File: src/rtl/mips_reg_dump.sv
// mips_reg_dump
// -------------
// Register-file read-out engine for the pipelined MIPS core. On a rising
// edge of the CPU halted flag, or on a one-cycle dump_req pulse, it walks
// registers R0..R(NUM_REGS-1) through the register-file read port and sends
// them as a framed byte stream on a valid/ready interface:
//   HDR_BYTE, NUM_REGS, { index, data[31:24], [23:16], [15:8], [7:0] } x N,
//   checksum (mod-256 sum of every byte after the header).
//
// Ports
//   clk1      in   single clock, rising edge
//   rst_n     in   asynchronous active-low reset
//   halted    in   CPU halted flag (level)
//   dump_req  in   one-cycle manual dump trigger
//   rf_raddr  out  register-file read address
//   rf_rdata  in   register-file read data (combinational from rf_raddr)
//   tx_data   out  stream byte
//   tx_valid  out  tx_data valid
//   tx_ready  in   sink accepts the byte
//   busy      out  high while a frame is in progress
//   done      out  one-cycle pulse after the checksum byte is accepted
module mips_reg_dump #(
  parameter int unsigned NUM_REGS = 32,
  parameter logic [7:0]  HDR_BYTE = 8'hA5
) (
  input  logic        clk1,
  input  logic        rst_n,
  input  logic        halted,
  input  logic        dump_req,
  output logic [4:0]  rf_raddr,
  input  logic [31:0] rf_rdata,
  output logic [7:0]  tx_data,
  output logic        tx_valid,
  input  logic        tx_ready,
  output logic        busy,
  output logic        done
);

  typedef enum logic [2:0] {
    S_IDLE = 3'd0,
    S_HDR  = 3'd1,
    S_CNT  = 3'd2,
    S_RD   = 3'd3,
    S_IDX  = 3'd4,
    S_DATA = 3'd5,
    S_CSUM = 3'd6,
    S_DONE = 3'd7
  } state_t;

  localparam logic [4:0] LAST_IDX = 5'(NUM_REGS - 1);
  localparam logic [7:0] CNT_BYTE = 8'(NUM_REGS);

  // Modulo-256 running checksum step.
  function automatic logic [7:0] csum_add(input logic [7:0] acc, input logic [7:0] b);
    return acc + b;
  endfunction

  state_t      state_r, state_s;
  logic [4:0]  idx_r, idx_s;
  logic [1:0]  bcnt_r, bcnt_s;
  logic [7:0]  csum_r, csum_s;
  logic [31:0] shift_r, shift_s;
  logic        halted_q_r;
  logic [4:0]  rf_raddr_r, rf_raddr_s;
  logic [7:0]  tx_data_r, tx_data_s;
  logic        tx_valid_r, tx_valid_s;
  logic        busy_r, busy_s;
  logic        done_r, done_s;
  logic        trig_s;
  logic        accept_s;

  assign rf_raddr = rf_raddr_r;
  assign tx_data  = tx_data_r;
  assign tx_valid = tx_valid_r;
  assign busy     = busy_r;
  assign done     = done_r;

  // Next-state, next-output and datapath logic for the frame sequencer.
  always_comb begin
    state_s    = state_r;
    idx_s      = idx_r;
    bcnt_s     = bcnt_r;
    shift_s    = shift_r;
    rf_raddr_s = rf_raddr_r;
    tx_data_s  = tx_data_r;
    tx_valid_s = tx_valid_r;
    done_s     = 1'b0;
    trig_s     = (halted & ~halted_q_r) | dump_req;
    accept_s   = tx_valid_r & tx_ready;

    // Every accepted byte after the header feeds the checksum; the header
    // and checksum byte themselves never do.
    if (accept_s && ((state_r == S_CNT) || (state_r == S_IDX) || (state_r == S_DATA))) begin
      csum_s = csum_add(csum_r, tx_data_r);
    end else begin
      csum_s = csum_r;
    end

    case (state_r)
      S_IDLE: begin
        if (trig_s) begin
          state_s    = S_HDR;
          idx_s      = 5'd0;
          bcnt_s     = 2'd0;
          csum_s     = 8'd0;
          tx_valid_s = 1'b1;
          tx_data_s  = HDR_BYTE;
        end else begin
          state_s = S_IDLE;
        end
      end
      S_HDR: begin
        if (accept_s) begin
          state_s   = S_CNT;
          tx_data_s = CNT_BYTE;
        end else begin
          state_s = S_HDR;
        end
      end
      S_CNT: begin
        if (accept_s) begin
          state_s    = S_RD;
          tx_valid_s = 1'b0;
          rf_raddr_s = idx_r;
        end else begin
          state_s = S_CNT;
        end
      end
      S_RD: begin
        // Single sampling point for this register: later register-file
        // writes cannot disturb the bytes being sent.
        shift_s    = rf_rdata;
        state_s    = S_IDX;
        tx_valid_s = 1'b1;
        tx_data_s  = {3'b000, idx_r};
      end
      S_IDX: begin
        if (accept_s) begin
          state_s   = S_DATA;
          bcnt_s    = 2'd0;
          tx_data_s = shift_r[31:24];
        end else begin
          state_s = S_IDX;
        end
      end
      S_DATA: begin
        if (accept_s) begin
          shift_s = {shift_r[23:0], 8'h00};
          if (bcnt_r == 2'd3) begin
            if (idx_r < LAST_IDX) begin
              idx_s      = idx_r + 5'd1;
              rf_raddr_s = idx_r + 5'd1;
              state_s    = S_RD;
              tx_valid_s = 1'b0;
            end else begin
              // csum_s already includes the byte accepted this cycle.
              state_s   = S_CSUM;
              tx_data_s = csum_s;
            end
          end else begin
            bcnt_s    = bcnt_r + 2'd1;
            tx_data_s = shift_r[23:16];
          end
        end else begin
          state_s = S_DATA;
        end
      end
      S_CSUM: begin
        if (accept_s) begin
          state_s    = S_DONE;
          tx_valid_s = 1'b0;
          done_s     = 1'b1;
        end else begin
          state_s = S_CSUM;
        end
      end
      S_DONE: begin
        state_s = S_IDLE;
      end
      default: begin
        state_s    = S_IDLE;
        tx_valid_s = 1'b0;
      end
    endcase

    busy_s = (state_s != S_IDLE);
  end

  // State, datapath and registered-output flops.
  always_ff @(posedge clk1 or negedge rst_n) begin
    if (!rst_n) begin
      state_r    <= S_IDLE;
      idx_r      <= 5'd0;
      bcnt_r     <= 2'd0;
      csum_r     <= 8'd0;
      shift_r    <= 32'd0;
      halted_q_r <= 1'b1;
      rf_raddr_r <= 5'd0;
      tx_data_r  <= 8'd0;
      tx_valid_r <= 1'b0;
      busy_r     <= 1'b0;
      done_r     <= 1'b0;
    end else begin
      state_r    <= state_s;
      idx_r      <= idx_s;
      bcnt_r     <= bcnt_s;
      csum_r     <= csum_s;
      shift_r    <= shift_s;
      halted_q_r <= halted;
      rf_raddr_r <= rf_raddr_s;
      tx_data_r  <= tx_data_s;
      tx_valid_r <= tx_valid_s;
      busy_r     <= busy_s;
      done_r     <= done_s;
    end
  end

endmodule
File: config.mk
export PLATFORM = ihp-sg13g2
export DESIGN_NAME = mips_reg_dump
export DESIGN_NICKNAME = d
export VERILOG_FILES = /design/src/rtl/mips_reg_dump.sv
export SDC_FILE = /design/constraint.sdc
export NUM_CORES = 1
export LEC_CHECK = 0
export ABC_CLOCK_PERIOD_IN_PS = 1700
export BUFFER_PORTS_ARGS = -buffer_cell sg13g2_buf_4
export CORE_ASPECT_RATIO = 0.6
export CORE_MARGIN = 25
export CORE_UTILIZATION = 40
export CTS_CLUSTER_DIAMETER = 120
export CTS_CLUSTER_SIZE = 6
export DETAILED_ROUTE_END_ITERATION = 10
export GPL_TIMING_DRIVEN = 0
export PLACE_DENSITY = 0.62
export SETUP_SLACK_MARGIN = 0.5
export SLEW_MARGIN = 20
export SYNTH_ARGS = -nofsm -noshare
export SYNTH_HDL_FRONTEND = slang
export SYNTH_SLANG_ARGS = --single-unit
File: constraint.sdc
create_clock -name clk1 -period 1.7 [get_ports clk1]
set_clock_uncertainty 0.2 [all_clocks]
set_input_delay 0.085 -clock clk1 [delete_from_list [all_inputs] [get_ports clk1]]
set_output_delay 0.085 -clock clk1 [all_outputs]
set_load 0.005 [all_outputs]
# Yosys cells after proc, flatten, opt, wreduce, memory -nomap -nowiden
# Index checks and enable logic that the tools add are counted.
# totals
register_bits,67
inputBits,37
word_cells,96
# classes
n_addsub,3
order_cmp,1
n_eq_ne,18
muxes,41
bitwise_logic,4
n_reduce_logical,18
# op_table
operator,count
$mux W8,9
$pmux W32 S2,1
$pmux W8 S5,1
$mux W32,1
$mux W5,5
$pmux W3 S8,1
$pmux W5 S2,2
$reduce_and A5 Y1,3
$eq A3 B3 Y1 const B,4
$ne A2 B2 Y1 const B,6
$reduce_and A6 Y1,2
$mux W1,11
$mux W2,5
$mux W3,3
$add A8 B8 Y8,1
$eq A3 B2 Y1 const B,2
$ne A2 B1 Y1 const B,3
$pmux W2 S3,1
$reduce_bool A2 Y1,3
$reduce_bool A3 Y1,2
$add A5 B1 Y5 const B,1
$lt A5 B5 Y1 const B,1
$reduce_bool A5 Y1,1
$pmux W1 S4,1
13 further kinds,15

# Depth between registers and ports, before layout
# Gate-level depths: netlist (run 1).
# depth
ltp_word,9
mapped_depth,11
depth_no_buf,7

# Worst setup path after synthesis (run 1)
# No wires, ideal clock.
# synth_timing
path_type,register to register
from,"register tx_data_r[0], in the netlist tx_data[0]"
to,"register tx_data_r[5], in the netlist tx_data[5]"
arrival_ns,1.359
path_slack_ns,0.018
stages_incl_launch_ff,9
path_buffers,1
cell_sequence,dfrbpq_1 -> buf_16 -> nand3_1 -> a221oi_1 -> o21ai_1 -> or3_2 -> a21o_1 -> or4_1 -> nand4_1
# synth_between
elab_chain_len,6
# synth_rtl
item,line_no,rtl
from (decl),65,"logic [7:0] tx_data_r, tx_data_s;"
from (signal assigned),211,tx_data_r <= tx_data_s;
$add A8 B8 Y8,55,return acc + b;
$mux W8,93,if (accept_s && ((state_r == S_CNT) || (state_r == S_IDX) || (state_r == S_DATA))) begin
$mux W8,150,if (idx_r < LAST_IDX) begin
$mux W8,149,if (bcnt_r == 2'd3) begin
$mux W8,147,if (accept_s) begin
$pmux W8 S5,99,case (state_r)
# No other way between the ends. The select of a mux whose other input is x is not followed.
# A chain may end at the register's enable or synchronous reset.

# Worst setup path in the final report (run 1)
# layout_timing
from,register state_r[0]
to,"register tx_valid_r, in the netlist tx_valid"
# layout_between
elab_chain_len,4
word_cells_on_any_way,14
classes_between,9 x eq/ne; 1 x mux; 4 x reduce/logical
# layout_rtl
item,line_no,rtl
from (decl),58,"state_t state_r, state_s;"
from (signal assigned),204,state_r <= state_s;
$eq A3 B2 Y1 / $eq A3 B3 Y1 (equally long branches),99,
$reduce_or A2 Y1 (no line),-,
$ne A2 B1 Y1 (no line) / $reduce_bool A4 Y1 (equally long branches),-,
$reduce_and A6 Y1 (no line),-,
to (signal assigned),212,tx_valid_r <= tx_valid_s;
to (decl),66,"logic tx_valid_r, tx_valid_s;"
# Parallel ways exist; a longest one is shown, timed or not.

==> metrics.cfg, run 1 <==
[power]
p_per_area_nw_per_um2 = 817
p_leak_nw = 451
vdd_drop_max_uv = 13700
finalPower_w = 0.00937

[finish]
stdcell_count = 699
area_growth_pct = 65.5
final_util = 0.689
nets = 725
drive_gt1_frac = 0.306
diodes = 0

[routing]
dr.pass1.iters = 4
ant_nets = 0
wire_per_inst_um = 27.8
vias = 4067
drc = 0
viasPerCell = 5.82
drtIter0Drc = 280
wirelength_um = 19400

[place]
routabilityCongestion = 0.475
dp_slack_ns = -0.321
io_buffers = 52
place_inst = 547
dp_hpwl_um = 12600

[timing]
maxSlewViolCount = 0
drv_fanout = 1
period_needed_ns = 1.91
slew_headroom = 0.876
rsz0062_at_grt = yes
post-route-period-util = 1.12
max_freq_mhz = 524
tightest_slew_ns = 0.311
timing.final.ws_setup_ns = -0.209
setup_viol = 14
hold_viol = 0

[setup_path]
cp_data_arrival_time_ns = 1.89
critPathMaxFanout = 3
end_kind = flop
start_kind = flop
path_class = flop to flop
cp.required_ns = 1.68

[clocking]
cts_tree = built
clockBufferDepth = 2
htree_levels = 4
clkSinkCount = 67
clkLatencyLatePin_ns = 0.30
clockRootBuffer = buf_8
cts_hold_buf = 34
cts.clk_slew.worst_paths_ns = 0.03
cts_buffers = 17

[floorplan]
nWellTaps = 0
rows = 26
die_area_um2 = 33400
core-area_um2 = 16700
start_util = 0.416
die_h_um = 152
io_pins = 53
die_x_um = 220

[synthesis]
yosysMostFrequentCell = dfrbpq_1
syn_area_um2 = 6930
synth_comb_area_leader = simple AND/OR/NAND/NOR gates
synthCells = 461
yosys.area.top_type = dfrbpq_1
synthesis.nets = 498
synth-compound-area-share = 0.193
synthSimpleGateAreaFrac = 0.218
synth_flop_cell = dfrbpq_1
yosys-top-cells-count = dfrbpq_1, a21oi_1, o21ai_1
yosysWarnings = 1
synth_xor_area_frac = 0.0356
syn_avg_cell_area_um2 = 15.0
netlist_top_cells_area = dfrbpq_1, a21oi_1, o21ai_1, nand2_1, and2_1
ys_ff_latch = 67
yosys.cell_types.count = 32
synth_top_area_share = 0.474
muxShareOfSynthArea = 0.0105
synth-seq-area-share = 0.474

[outcome]
violations = fanout limit, setup timing
outcome = finished with violations

[global_route]
grt_pass1_vias = 4359
grt_overflow = 0
grt_max_degree = 17
grt_usage = 0.0798
antenna_found_initial = 0
grt_pass1_wl_um = 30900

[run]
maxCapViolations = 0

[hold_path]
holdCritPathClass = input port to flop

repair_timing:
action,in CTS,in global routing
cloned,0,0
gates resized for setup,129,24
setup endpoints to repair,66,66
endpoints found under the hold margin,37,1
setup buffers,75,13
pin swaps,47,15
metal layers:
layer | routed length [µm] | up-vias | global-route usage
Metal1 | - | 2102 | -
Metal2 | 10100 | 1861 | 0.191
Metal3 | 8590 | 102 | 0.132
Metal4 | 644 | 2 | 0.00117
Metal5 | 57 | - | 0.000832
cells in the final DEF (no fill, tap or decap), types with 2 or more instances in the layout:
cell type and n:
buf_16 35, and3_1 6, and2_2 3, xor2_1 10, and2_1 27, dfrbpq_2 3, nor2b_2 5, o21ai_1 53
xnor2_1 7, nand2b_1 9, a221oi_1 5, mux2_1 4, a22oi_1 14, a21oi_2 18, a21oi_1 39, buf_8 33
or3_2 2, nand2_1 38, nor3_2 4, or3_1 2, buf_1 79, dlygate4sd3_1 34, nand3_1 13, nand4_1 8
inv_1 33, dfrbpq_1 64, nor3_1 6, nor2_1 16, buf_4 61, a21o_1 8, or4_1 2, nor2_2 10
or2_1 5, buf_2 24, nand2_2 13
state kept, by name (all words and copies together), names as in the netlist:
signal,count
shift_r,32
tx_valid,1
state_r,3
rf_raddr,5
csum_r,8
done,1
idx_r,5
halted_q_r,1
busy,1
tx_data,8
bcnt_r,2
area by class of cell:
type	count	area [µm²]
Inverter	21	116
Multi-Input combinational cell	332	3400
Clock inverter	13	70.8
Timing Repair Buffer	208	2990
Fill cell	743	5180
Buffer	41	855
Clock buffer	17	749
Sequential cell	67	3290
path summary, 6_finish.rpt:
path / from / endpoint / slack (ns) / cells after the start
setup / recovery: state_r[0]$_DFF_PN0_ / tx_valid$_DFFE_PN0P_ / -0.21 / 18
hold / removal: dump_req / tx_valid$_DFFE_PN0P_ / 0.02 / 5
setup reg to reg: state_r[0]$_DFF_PN0_ / tx_valid$_DFFE_PN0P_ / -0.21 / 18
hold reg to reg: shift_r[29]$_DFFE_PN0P_ / shift_r[29]$_DFFE_PN0P_ / 0.08 / 2
max in group asynchronous: rst_n / shift_r[14]$_DFFE_PN0P_ / 0.88 / 4
min in group asynchronous: rst_n / shift_r[22]$_DFFE_PN0P_ / 0.09 / 3
worst max-delay path, stage by stage, from the launching register on:
cell and delay [ns]:
dfrbpq_2 0.19, buf_8 0.08, buf_16 0.07, nor2b_2 0.08
buf_1 0.06, buf_1 0.07, buf_2 0.08, buf_2 0.08
buf_2 0.07, buf_2 0.07, buf_2 0.08, buf_2 0.07
buf_1 0.06, buf_1 0.07, buf_2 0.09, nand2b_1 0.11
a22oi_1 0.13, nor2_2 0.07, nor2_1 0.06
power by group:
| group | switching [W] | internal [W] | total (W) |
|---|---|---|---|
| combinational | 0.00175 | 0.00233 | 0.00407 |
| sequential | 0.000271 | 0.00299 | 0.00326 |
| clock | 0.000605 | 0.00143 | 0.00204 |
| total | 0.00262 | 0.00674 | 0.00937 |
kinds of logic (layout without fill, tap and decap cells):
logic type	after synthesis	count (layout)
buffers and inverters	62	300
xor gates and xnor gates	17	17
and+or+nand+nor	173	173
AOI/OAI and AO/OA	138	138
DFF	67	67
muxes	4	4
stage by stage:
stage               hold slack (ns)  area (µm²)  setup TNS, ns
floorplan                   -0.0642        7330              0
CTS                         -0.0381       11300              0
global placement             0.0123        8080         -0.355
finish                       0.0248       11500         -0.660
global route                 0.0242       11500          -2.83
detailed placement           0.0122        8330          -8.58
Note: power is estimated with default switching activity, not from simulation.
==> inputs of run 2 (changes only) <==
--- a/config.mk
+++ b/config.mk
@@ -9,12 +9,12 @@
 export BUFFER_PORTS_ARGS = -buffer_cell sg13g2_buf_4
 export CORE_ASPECT_RATIO = 0.6
 export CORE_MARGIN = 25
-export CORE_UTILIZATION = 40
+export CORE_UTILIZATION = 53
 export CTS_CLUSTER_DIAMETER = 120
 export CTS_CLUSTER_SIZE = 6
 export DETAILED_ROUTE_END_ITERATION = 10
 export GPL_TIMING_DRIVEN = 0
-export PLACE_DENSITY = 0.62
+export PLACE_DENSITY = 0.79
 export SETUP_SLACK_MARGIN = 0.5
 export SLEW_MARGIN = 20
 export SYNTH_ARGS = -nofsm -noshare
==> run 2 against run 1 <==
  * The flow still finishes with violations (fanout limit, setup timing)
  * Critical path depth is 9 lower
  * Register-to-register slack gained 0.05 ns
  * Non-clock buffer count shrank 14
  * Sequential power rose by 2%
  * Die area shrank 18%
  * Clock power grew 3%
  * Final area is 2.0% higher
  * Flip-flop and latch count unchanged
  * Largest power group unchanged
  * Highest routed layer unchanged
==> metrics.cfg, run 2 (synthesis results as in run 1) <==
[outcome]
outcome = finished with violations
violations = fanout limit, setup timing

[global_route]
grt_overflow = 0  ; unchanged
grt_pass1_vias = 4621  ; +6.0%
grt_max_degree = 17  ; unchanged
antenna_found_initial = 0  ; unchanged
grt_pass1_wl_um = 34600  ; +12%
grt_usage = 0.113  ; +0.0333

[floorplan]
rows = 23  ; -12%
core-area_um2 = 12800  ; -23%
die_h_um = 139  ; -8.8%
die_x_um = 198  ; -10%
nWellTaps = 0  ; unchanged
io_pins = 53  ; unchanged
start_util = 0.543  ; +0.127
die_area_um2 = 27400  ; -18%

[power]
power.share.clock = 0.209  ; -0.008
share_comb_of_total_power = 0.459  ; +0.024
seqPwrFrac = 0.333  ; -0.015
finalPower_w = 0.0101  ; +7.4%
p_per_area_nw_per_um2 = 859  ; +5.2%
internal-power_w = 0.00683  ; +1.3%
p_leak_nw = 240  ; -47%
p_switching_w = 0.00323  ; +23%
vdd_drop_max_uv = 10500  ; -23%
p_sw_frac = 0.321  ; +0.0409

[setup_path]
start_kind = flop
end_kind = flop
cp.required_ns = 1.67  ; about the same
r2r_end = tx_data[7]$_DFFE_PN0P_
reg2reg_depth = 9  ; -9
r2r-start = tx_data[3]$_DFFE_PN0P_
cp_data_arrival_time_ns = 1.82  ; -0.07 ns
reg2reg_setup_slack_ns = -0.15  ; +0.05 ns
path_class = flop to flop
critPathMaxFanout = 6  ; +3

[clocking]
cts_hold_buf = 34  ; unchanged
clockRootBuffer = buf_8
cts.clk_slew.worst_paths_ns = 0.03  ; about the same
htree_levels = 4  ; unchanged
cts_buffers = 17  ; unchanged
cts_tree = built
clkSinkCount = 67  ; unchanged
clkLatencyLatePin_ns = 0.30  ; about the same
clockBufferDepth = 2  ; unchanged

[routing]
wirelength_um = 26800  ; +38%
wire_per_inst_um = 39.1  ; +41%
dr.pass1.iters = 5  ; +1
ant_nets = 0  ; unchanged
vias = 5001  ; +23%
drtIter0Drc = 810  ; +190%
drc = 0  ; unchanged
viasPerCell = 7.30  ; +25%

[hold_path]
holdCritPathClass = input port to flop
hold_end = tx_valid$_DFFE_PN0P_
holdPathStages = 5  ; unchanged
hold_path_startpoint = dump_req

[finish]
final_util = 0.916  ; +0.228
area_growth_pct = 68.8
largest_reg_flops = 32  ; unchanged
layout_common_cells = buf_1, dfrbpq_1, buf_4
mostFrequentLayoutCell = buf_1
diodes = 0  ; unchanged
final_area_um2 = 11700  ; +2.0%
largest_register = shift_r
nets = 711  ; -1.9%
drive_gt1_frac = 0.356  ; +0.0501

[timing]
timing.final.ws_setup_ns = -0.155  ; +0.0547 ns
setup_viol = 14  ; unchanged
slew_headroom = 0.871  ; -0.00481
period_needed_ns = 1.85  ; -0.0547 ns
rsz0062_at_grt = yes
post-route-period-util = 1.09  ; -0.0322
tightest_slew_ns = 0.323  ; +0.0121 ns
hold_viol = 0  ; unchanged
max_freq_mhz = 539  ; +2.9%
maxSlewViolCount = 0  ; unchanged
drv_fanout = 1  ; unchanged

[place]
dp_slack_ns = -0.308  ; +0.0135 ns
placed_cell_area_um2 = 8320  ; -0.17%
dp_hpwl_um = 12000  ; -5.0%
io_buffers = 52  ; unchanged
routabilityCongestion = 0.505  ; +6.4%

[run]
maxCapViolations = 0  ; unchanged

## run 2: area by class of cell
class | instances | area [µm²]
clock buffers | 17 | 749
inverters | 21 | 118
multi-input cells | 332 | 3540
plain buffers | 41 | 916
fillers | 240 | 1070
repair buffers | 194 | 3020
flip-flops and latches | 67 | 3290
clock inverters | 13 | 70.8
## run 2: worst max-delay path by stage
stage | from | end | cells after the start
global route | tx_data[0]$_DFFE_PN0P_ | tx_data[7]$_DFFE_PN0P_ | 11
finish | tx_data[3]$_DFFE_PN0P_ | tx_data[7]$_DFFE_PN0P_ | 9
global placement | tx_data[0]$_DFFE_PN0P_ | tx_data[6]$_DFFE_PN0P_ | 8
floorplan | tx_data[0]$_DFFE_PN0P_ | tx_data[5]$_DFFE_PN0P_ | 8
detailed placement | state_r[0]$_DFF_PN0_ | shift_r[14]$_DFFE_PN0P_ | 10
CTS | tx_data[0]$_DFFE_PN0P_ | tx_data[6]$_DFFE_PN0P_ | 9
## run 2: repair_timing
item,in CTS,in global routing
pin swaps,54,47
endpoints found under the setup margin,66,66
endpoints found under the hold margin,38,1
gates cloned,0,0
setup buffers,53,23
gates resized for setup,123,78
## run 2: power groups by stage
stage	clock, W	sequential [W]	combinational [W]
final	0.00210	0.00334	0.00461
after global routing	0.00217	0.00337	0.00480
after CTS	0.00205	0.00326	0.00364
after detailed placement	0	0.00325	0.00254
after global placement	0	0.00323	0.00238
after floorplan	0	0.00318	0.00179
## run 2: through the flow
stage	hold WS, ns	TNS, ns	std cells
final	0.0169	-1.07	685
after global routing	0.0133	-2.13	685
after CTS	-0.0291	0	662
after detailed placement	0.0125	-8.13	545
after global placement	0.0116	-0.247	513
after floorplan	-0.0642	0	461
## run 2: worst max-delay path: stages (launching register included)
cell and delay [ns]:
dfrbpq_1 0.19, buf_1 0.15, and2_1 0.15, or2_1 0.14
o21ai_1 0.21, or3_2 0.18, nand4_1 0.18, buf_2 0.14
nand4_1 0.06, nand3_1 0.11
## run 2: routing by layer
metal,vias up,global-route usage,routed length [µm]
Metal3,584,0.171,10600
Metal5,-,0.00166,359
Metal2,2305,0.271,11300
Metal1,2070,-,-
Metal4,42,0.0218,4550
==> inputs of run 3 (changes only) <==
--- a/config.mk
+++ b/config.mk
@@ -5,16 +5,16 @@
 export SDC_FILE = /design/constraint.sdc
 export NUM_CORES = 1
 export LEC_CHECK = 0
-export ABC_CLOCK_PERIOD_IN_PS = 1700
+export ABC_CLOCK_PERIOD_IN_PS = 2300
 export BUFFER_PORTS_ARGS = -buffer_cell sg13g2_buf_4
 export CORE_ASPECT_RATIO = 0.6
 export CORE_MARGIN = 25
-export CORE_UTILIZATION = 53
+export CORE_UTILIZATION = 61
 export CTS_CLUSTER_DIAMETER = 120
 export CTS_CLUSTER_SIZE = 6
 export DETAILED_ROUTE_END_ITERATION = 10
 export GPL_TIMING_DRIVEN = 0
-export PLACE_DENSITY = 0.79
+export PLACE_DENSITY = 0.85
 export SETUP_SLACK_MARGIN = 0.5
 export SLEW_MARGIN = 20
 export SYNTH_ARGS = -nofsm -noshare
==> constraint.sdc (replaced) <==
create_clock -name clk1 -period 2.3 [get_ports clk1]
set_clock_uncertainty 0.2 [all_clocks]
set_input_delay 0.115 -clock clk1 [delete_from_list [all_inputs] [get_ports clk1]]
set_output_delay 0.115 -clock clk1 [all_outputs]
set_load 0.005 [all_outputs]
==> run 3 against run 2 <==
  * The run ends with fanout limit unresolved
  * Sequential share of layout area is 7.3 points higher
  * Core utilization is 6.3 points lower
  * Hold slack better by 0.069 ns
  * Combinational power is 58% lower
  * Count of clock-buffer cells in the layout stayed put
  * Final area is 21% lower
  * Largest cell class is now flip-flops and latches
  * Highest routed layer unchanged
==> metrics.cfg, run 3 (synthesis results as in run 1) <==
[finish]
mostFrequentLayoutCell = dfrbpq_1
diodes = 0  ; unchanged
largest_register = shift_r
drive_gt1_frac = 0.185  ; -0.171
final_area_um2 = 9270  ; -21%
largest_reg_flops = 32  ; unchanged
n_fill_cell = 356  ; +48%
layout_common_cells = dfrbpq_1, buf_4, buf_1
nets = 653  ; -8.2%
area_growth_pct = 33.7

[timing]
tightest_slew_ns = 0.445  ; +0.123 ns
finalSetupTns_ns = 0  ; +1.07 ns
post-route-period-util = 0.797  ; -0.294
slew_headroom = 0.822  ; -0.0489
max_freq_mhz = 545  ; +1.1%
timing.final.ws_setup_ns = 0.466  ; +0.621 ns
hold_ws_ns = 0.0862  ; +0.0693 ns
rsz0062_at_grt = yes
drv_fanout = 1  ; unchanged
maxSlewViolCount = 0  ; unchanged
period_needed_ns = 1.83  ; -0.0209 ns
hold_viol = 0  ; unchanged
setup_viol = 0  ; -14

[setup_path]
end_kind = flop
path_class = flop to flop
r2r_end = csum_r[7]$_DFF_PN0_
reg2reg_depth = 12  ; +3
reg2reg_setup_slack_ns = 0.47  ; +0.62 ns
cp_data_arrival_time_ns = 1.85  ; +0.03 ns
start_kind = flop
cp.required_ns = 2.31  ; +0.64 ns
critPathMaxFanout = 7  ; +1
r2r-start = tx_data[0]$_DFFE_PN0P_

[place]
io_buffers = 52  ; unchanged
dp_slack_ns = 0.259  ; +0.566 ns
routabilityCongestion = 0.482  ; -4.6%
placed_cell_area_um2 = 7920  ; -4.8%
dp_hpwl_um = 11900  ; -0.90%

[routing]
wirelength_um = 18400  ; -31%
ant_nets = 0  ; unchanged
vias = 4186  ; -16%
dr.pass1.iters = 4  ; -1
wire_per_inst_um = 29.4  ; -25%
drtIter0Drc = 414  ; -49%
drc = 0  ; unchanged
viasPerCell = 6.68  ; -8.6%

[floorplan]
die_x_um = 188  ; -5.1%
die_h_um = 133  ; -4.3%
io_pins = 53  ; unchanged
start_util = 0.638  ; +0.0955
nWellTaps = 0  ; unchanged
rows = 21  ; -8.7%
core-area_um2 = 10900  ; -15%
die_area_um2 = 24900  ; -9.2%

[hold_path]
holdCritPathClass = input port to asynchronous set/reset pin

[global_route]
global_route.usage.metal4 = 0.00737  ; -0.0144
grt_pass1_vias = 4023  ; -13%
grt.metal2_usage = 0.247  ; -0.0240
grt_max_degree = 17  ; unchanged
metal3_usage = 0.144  ; -0.0275
antenna_found_initial = 0  ; unchanged
grt_overflow = 0  ; unchanged
grt-busiest-layer = Metal2
grt_usage = 0.0967  ; -0.0164
grt_pass1_wl_um = 27500  ; -21%

[power]
finalPower_w = 0.00525  ; -48%
internal-power_w = 0.00362  ; -47%
share_comb_of_total_power = 0.371  ; -0.088
p_leak_nw = 189  ; -21%
p_per_area_nw_per_um2 = 567  ; -34%
vdd_drop_max_uv = 12500  ; +19%
p_switching_w = 0.00163  ; -49%
power.share.clock = 0.172  ; -0.037
p_sw_frac = 0.311  ; -0.0101
seqPwrFrac = 0.457  ; +0.124

[clocking]
clockBufferDepth = 2  ; unchanged
cts_buffers = 17  ; unchanged
cts_tree = built
clkSinkCount = 67  ; unchanged
htree_levels = 4  ; unchanged
clkLatencyLatePin_ns = 0.34  ; +0.04 ns
clockRootBuffer = buf_4
cts.clk_slew.worst_paths_ns = 0.03  ; about the same

[outcome]
violations = fanout limit
outcome = finished with violations

[run]
maxCapViolations = 0  ; unchanged

[run 3: layer usage]
metal	part of all wire	routed length [µm]
Metal2	0.48	8860
Metal3	0.41	7550
Metal4	0.097	1790
Metal5	0.012	228
[run 3: worst max-delay path by stage]
stage,from,end,cells past startpoint
final,tx_data[0]$_DFFE_PN0P_,csum_r[7]$_DFF_PN0_,12
after floorplan,tx_data[0]$_DFFE_PN0P_,tx_data[5]$_DFFE_PN0P_,8
after CTS,state_r[0]$_DFF_PN0_,tx_data[6]$_DFFE_PN0P_,12
after detailed placement,state_r[0]$_DFF_PN0_,tx_data[2]$_DFFE_PN0P_,12
after global placement,tx_data[0]$_DFFE_PN0P_,tx_data[6]$_DFFE_PN0P_,8
after global routing,tx_data[1]$_DFFE_PN0P_,csum_r[7]$_DFF_PN0_,11
[run 3: through the flow]
step,utilization,instances
2_1_floorplan,-,461
3_3_place_gp,0.708,513
3_5_place_dp,0.729,545
4_1_cts,0.834,617
5_1_grt,0.854,627
6_report,0.854,627
[run 3: what timing repair did]
item	CTS	global route
endpoints found under the setup margin	36	45
setup buffers	6	10
resized for setup	14	33
hold endpoints to repair	39	0
pin swaps	3	13
hold buffers	36	0
[run 3: critical path, cell delays in order, from the launching register on]
cell and delay (ns):
dfrbpq_2 0.21, buf_16 0.08, nand3_1 0.12, a221oi_1 0.17
buf_2 0.13, buf_1 0.08, buf_1 0.09, o21ai_1 0.11
nand3_1 0.05, nand4_1 0.16, buf_1 0.13, xor2_1 0.10
nor2_1 0.07
[run 3: area by class of cell]
| cell class | count | area, µm² | area share |
|---|---|---|---|
| clock buffer | 17 | 392 | 0.0423 |
| inverter | 21 | 114 | 0.0123 |
| buffer | 41 | 383 | 0.0413 |
| timing repair buffer | 136 | 1810 | 0.195 |
| multi-input combinational | 332 | 3220 | 0.347 |
| sequential | 67 | 3290 | 0.354 |
| clock inverter | 13 | 70.8 | 0.00763 |
[run 3: power groups by stage]
| stage | logic, W | registers (W) | clock network, W |
|---|---|---|---|
| after floorplan | 0.00108 | 0.00234 | 0 |
| after global placement | 0.00150 | 0.00238 | 0 |
| after detailed placement | 0.00163 | 0.00240 | 0 |
| after CTS | 0.00172 | 0.00238 | 0.000897 |
| after global routing | 0.00212 | 0.00243 | 0.000965 |
| final | 0.00195 | 0.00240 | 0.000905 |
